==> src/rtl/s_acq_seq.sv <==
// Echo acquisition sequencer: strips leading ADC samples, then writes a fixed number to the sample buffer.
// Optional ACQ_CLIP_EN adds clip_cnt, a saturating count of captured full-scale (0 or all-ones) samples.
module s_acq_seq #(
    parameter int DATA_W = 12,
    parameter int ADDR_W = 12
) (
    input  logic              clk_sys,
    input  logic              rst_n,
    input  logic              s_load,
    input  logic              s_rst,
    input  logic [15:0]       s_acqnum,
    input  logic [11:0]       s_stripnum,
    input  logic              echo_start,
    input  logic              adc_valid,
    input  logic [DATA_W-1:0] adc_data,
    output logic              wr_en,
    output logic [ADDR_W-1:0] wr_addr,
    output logic [DATA_W-1:0] wr_data,
    output logic              busy,
    output logic              done,
    output logic              armed
`ifdef ACQ_CLIP_EN
    ,
    output logic [15:0]       clip_cnt
`endif
);

    typedef enum logic [2:0] {IDLE, ARMED, STRIP, ACQ, DONE} state_t;

    state_t            state_reg, state_next;
    logic [15:0]       acq_reg;
    logic [11:0]       strip_reg;
    logic [11:0]       strip_cnt_reg;
    logic [15:0]       cap_cnt_reg;
    logic [ADDR_W-1:0] addr_cnt_reg;

    logic load_en;
    logic start_en;
    logic strip_step;
    logic cap_step;
    logic enter_done;

    always_ff @(posedge clk_sys) begin
        if (!rst_n) begin
            state_reg <= IDLE;
        end else begin
            state_reg <= state_next;
        end
    end

    // s_rst overrides everything; the case below only runs when it is low.
    always_comb begin
        state_next = state_reg;
        load_en    = 1'b0;
        start_en   = 1'b0;
        strip_step = 1'b0;
        cap_step   = 1'b0;
        enter_done = 1'b0;
        if (s_rst) begin
            state_next = IDLE;
        end else begin
            case (state_reg)
                IDLE, DONE: begin
                    if (s_load) begin
                        load_en    = 1'b1;
                        state_next = ARMED;
                    end
                end
                ARMED: begin
                    if (s_load) begin
                        load_en = 1'b1;
                    end else if (echo_start) begin
                        start_en = 1'b1;
                        if (acq_reg == 16'd0) begin
                            state_next = DONE;
                            enter_done = 1'b1;
                        end else if (strip_reg != 12'd0) begin
                            state_next = STRIP;
                        end else begin
                            state_next = ACQ;
                        end
                    end
                end
                STRIP: begin
                    if (adc_valid) begin
                        strip_step = 1'b1;
                        if (strip_cnt_reg + 12'd1 == strip_reg) begin
                            state_next = ACQ;
                        end
                    end
                end
                ACQ: begin
                    if (adc_valid) begin
                        cap_step = 1'b1;
                        if (cap_cnt_reg + 16'd1 == acq_reg) begin
                            state_next = DONE;
                            enter_done = 1'b1;
                        end
                    end
                end
                default: state_next = IDLE;
            endcase
        end
    end

    assign busy  = (state_reg == STRIP) || (state_reg == ACQ);
    assign armed = (state_reg == ARMED);

    always_ff @(posedge clk_sys) begin
        if (!rst_n) begin
            wr_en         <= 1'b0;
            wr_addr       <= '0;
            wr_data       <= '0;
            done          <= 1'b0;
            acq_reg       <= '0;
            strip_reg     <= '0;
            strip_cnt_reg <= '0;
            cap_cnt_reg   <= '0;
            addr_cnt_reg  <= '0;
        end else begin
            wr_en <= cap_step;
            done  <= enter_done;
            if (load_en) begin
                acq_reg   <= s_acqnum;
                strip_reg <= s_stripnum;
            end
            if (s_rst || start_en) begin
                strip_cnt_reg <= '0;
                cap_cnt_reg   <= '0;
                addr_cnt_reg  <= '0;
                wr_addr       <= '0;
            end
            if (strip_step) begin
                strip_cnt_reg <= strip_cnt_reg + 12'd1;
            end
            // wr_addr presents the index of the sample being written; addr_cnt_reg is the next one.
            if (cap_step) begin
                wr_data      <= adc_data;
                wr_addr      <= addr_cnt_reg;
                addr_cnt_reg <= addr_cnt_reg + 1'b1;
                cap_cnt_reg  <= cap_cnt_reg + 16'd1;
            end
        end
    end

`ifdef ACQ_CLIP_EN
    always_ff @(posedge clk_sys) begin
        if (!rst_n || s_rst || start_en) begin
            clip_cnt <= '0;
        end else if (cap_step && ((adc_data == '0) || (&adc_data)) && (clip_cnt != 16'hFFFF)) begin
            clip_cnt <= clip_cnt + 16'd1;
        end
    end
`endif

endmodule

==> config.mk <==
export PLATFORM = asap7
export DESIGN_NAME = s_acq_seq
export DESIGN_NICKNAME = d
export VERILOG_FILES = /design/src/rtl/s_acq_seq.sv
export SDC_FILE = /design/constraint.sdc
export NUM_CORES = 1
export LEC_CHECK = 0
export ABC_AREA = 0
export BUFFER_PORTS_ARGS = -buffer_cell BUFx4_ASAP7_75t_R
export CAP_MARGIN = 20
export CORE_UTILIZATION = 40
export CORNER = WC
export CTS_BUF_LIST = BUFx8_ASAP7_75t_R
export DETAILED_ROUTE_END_ITERATION = 16
export SKIP_CTS_REPAIR_TIMING = 1
export SKIP_LAST_GASP = 1
export SYNTH_ARGS = -nofsm -noshare
export SYNTH_HDL_FRONTEND = slang
export SYNTH_SLANG_ARGS = --single-unit
==> constraint.sdc <==
# times in ps, capacitances in fF
create_clock -name clk_sys -period 570 [get_ports clk_sys]
set_input_delay 114 -clock clk_sys [delete_from_list [all_inputs] [get_ports clk_sys]]
set_output_delay 114 -clock clk_sys [all_outputs]
set_load 1 [all_outputs]
==> run summary <==
### Layout
* layout overhead on the synthesized area: 11.49%
* total number of nets in the final design: 718
* Antenna Cells: 0
* most common cell after layout, fill and taps aside: DFFHQNx1_ASAP7_75t_R
* count of non-filler cells in the finished layout: 779
* ratio of cells with drive above 1 in the final layout: 42.98%
* most frequent cells in the layout: 97 x DFFHQNx1_ASAP7_75t_R, 73 x BUFx4_ASAP7_75t_R, 67 x INVx1_ASAP7_75t_R

### Placement
* worst slack at placement: 8.619 ps
* IO buf count: 73
* Final Wtd Congestion: 0.5680
* Cell Count Post-Placement: 762
* post-DP HPWL: 1.135 mm

### Route
* DRC violation count after routing: 0
* vias per std cell: 6.861
* antenna-violating nets left: 0
* routed via count: 5345
* WL per Instance: 1.936 um
* Final Routed Wirelength: 1.508 mm
* violation count after the first detailed-route iteration: 141
* router iterations before antenna repair: 4

### Synthesis
* dominant combinational cell family by area after synthesis: compound AO/OA/AOI/OAI gates
* FFs w/ async S/R, synth: 0%
* portion of the post-synthesis area used by sequential elements: 35.56%
* post-synthesis simple-gate area fraction: 20.70%
* Synth Instances: 642
* dominant synthesized flop cell: DFFHQNx1_ASAP7_75t_R
* number of register bits inferred by synthesis: 97
* Warnings, synthesis: 1
* mapped cell area: 79.53 um^2
* synthesized net count: 688
* post-synthesis compound-gate area fraction: 23.56%
* xor/xnor cell area share of the yosys netlist: 7.699%
* average instance area after synthesis: 0.1239 um^2
* distinct cell type count after synthesis: 31
* arithmetic-cell share of the synthesized area counting full adders, half adders and majority gates: 0%

### Pwr
* Power per Cell Area: 3744 nW/um^2
* internal power consumption: 242.4 uW
* leak pwr: 1211 nW
* Comb pwr share: 15.0%
* net switching power: 88.41 uW
* portion of total power attributed to sequential cells: 51.3%
* switching share of total power: 26.63%
* Clock Power Share: 33.7%
* maximum VDD drop: 1.387 mV

### Global routing
* pin count of the biggest net entering global routing: 57
* global-route total usage across every layer: 7.223%
* total congestion overflow after global routing: 0
* vias in the first global route: 5142
* first-pass GRT wire length: 2.464 mm

### Clock tree
* number of buffers created by CTS: 9
* worst skew pair latency: 81 ps
* clk slew on worst S/H paths: 30 ps
* htree depth: 3
* number of sinks driven by the clock tree: 97
* CTS tree: done
* maximum clock path buffer count: 2
* clock root cell: BUFx8_ASAP7_75t_R

### STA
* min setup slack post-route: 8.297 ps
* count of endpoints failing setup in the final report: 0
* final worst clock skew: 6.484 ps
* fin. max-slew vios: 0
* Period minus WS final: 561.7 ps
* FMAX: 1.780 GHz
* relative max-transition margin: 33.67%
* ratio of final minimum period to clock period: 98.54%
* unrepaired setup endpoints after global routing: true
* Hold Fails Final Rpt: 0
* pin slew with the least headroom to its limit: 212.3 ps

### Die
* die outline height: 16.10 um
* initial standard-cell utilization of the core: 41.14%
* Die Area: 259.2 um^2
* Die X: 16.10 um
* placeable core region: 193.3 um^2
* number of I/O pins: 74
* Rows: 51

### Worst setup path
* CP Launch Type: register
* Crit path arrival time: 638 ps
* cell with the biggest individual delay on the critical path: OR4x1_ASAP7_75t_R
* cell-by-cell listing of the critical path: OR4x1 -> OR4x1 -> OR3x2 -> XNOR2x1 -> OR5x1 -> OR5x1 -> AO21x1 -> OA211x2
* maximum fanout count along the critical path: 6
* CP Capture Type: register
* Required @ worst endpoint: 646 ps
* crit-path max cell delay: 84 ps
* classification of the worst setup path: register to register

### Run
* max cap viols: 0

### Hold path
* class of the worst hold path: register to register

### Run status
* status: completed

[power by group through the flow]
stage	Combinational (mW)	Clock [mW]	Sequential, mW
after floorplan	0.0432	0	0.175
final	0.0499	0.112	0.170
after detailed placement	0.0500	0	0.176
after global routing	0.0525	0.118	0.171
after global placement	0.0495	0	0.176
after CTS	0.0502	0.114	0.170
[final cells by class]
type / count / area [um^2]
fillers: 955 / 104.7
well taps: 102 / 2.974
clock buffers: 9 / 1.575
repair buffers: 111 / 10.44
inverters: 67 / 2.931
flip-flops and latches: 97 / 28.29
clock inverters: 7 / 1.152
multi-input cells: 386 / 41.32
[Yosys cell counts (9+ instances only)]
library cell	instances	area share [%]
DFFHQNx1_ASAP7_75t_R	97	36
BUFx2_ASAP7_75t_R	88	8.1
INVx1_ASAP7_75t_R	67	3.7
OA211x2_ASAP7_75t_R	46	6.7
NAND2x1_ASAP7_75t_R	42	4.6
OA21x2_ASAP7_75t_R	39	5.0
AO21x1_ASAP7_75t_R	30	3.3
AND3x1_ASAP7_75t_R	27	3.0
XNOR2x2_ASAP7_75t_R	24	4.8
NOR2x1_ASAP7_75t_R	22	2.4
OR2x2_ASAP7_75t_R	22	2.4
AND2x2_ASAP7_75t_R	18	2.0
OR3x1_ASAP7_75t_R	17	1.9
OAI21x1_ASAP7_75t_R	15	2.2
AO32x1_ASAP7_75t_R	13	1.9
XOR2x2_ASAP7_75t_R	12	2.4
OR4x1_ASAP7_75t_R	11	1.4
AOI21x1_ASAP7_75t_R	10	1.5
OAI22x1_ASAP7_75t_R	9	1.6
[stage by stage]
step	hold WS (ps)	setup TNS, ps	util [%]	power [mW]	area (um^2)
final	78.70	0	45.87	0.3320	88.68
after global routing	81.21	-6.612	45.87	0.3409	88.68
after CTS	78.89	0	45.82	0.3340	88.59
after detailed placement	78.87	0	44.41	0.2262	85.86
after global placement	77.77	0	44.41	0.2257	85.86
after floorplan	75.01	-120.0	-	0.2185	79.53
[cell families (layout without fill, tap and decap cells)]
| kind of cell | after synthesis | count (layout) |
|---|---|---|
| flip-flops | 97 | 97 |
| XOR/XNOR | 38 | 38 |
| AO/OA/AOI/OAI | 169 | 169 |
| AND/OR/NAND/NOR | 179 | 179 |
| buffers and inverters | 159 | 194 |
[worst max-delay path, delay by kind of cell (launching register included)]
family          cells  cell delay (ps)
compound gates      2               93
xor+xnor            1               32
flops               1               83
simple gates        5              350
[path summary, 6_finish.rpt]
| kind | from | cells after the start | end | slack, ps |
|---|---|---|---|---|
| worst max-delay path | cap_cnt_reg[3]$_SDFFE_PN0P_ | 8 | state_reg[1]$_SDFFE_PP0P_ | 8 |
| worst min register to register | wr_addr[5]$_SDFFE_PN0P_ | 1 | wr_addr[5]$_SDFFE_PN0P_ | 79 |
| worst max register to register | cap_cnt_reg[3]$_SDFFE_PN0P_ | 8 | state_reg[1]$_SDFFE_PP0P_ | 8 |
| worst min-delay path | wr_addr[5]$_SDFFE_PN0P_ | 1 | wr_addr[5]$_SDFFE_PN0P_ | 79 |
[metal layers]
layer / wire length, um / vias up / GRT usage (%)
M1: - / 2198 / -
M2: 666 / 2916 / 17.09
M3: 700 / 191 / 13.84
M4: 105 / 40 / 2.545
M5: 35 / 0 / 1.782
M6: 0 / 0 / 0
M7: 0 / - / 0
Power figures use the tool's default switching activity.
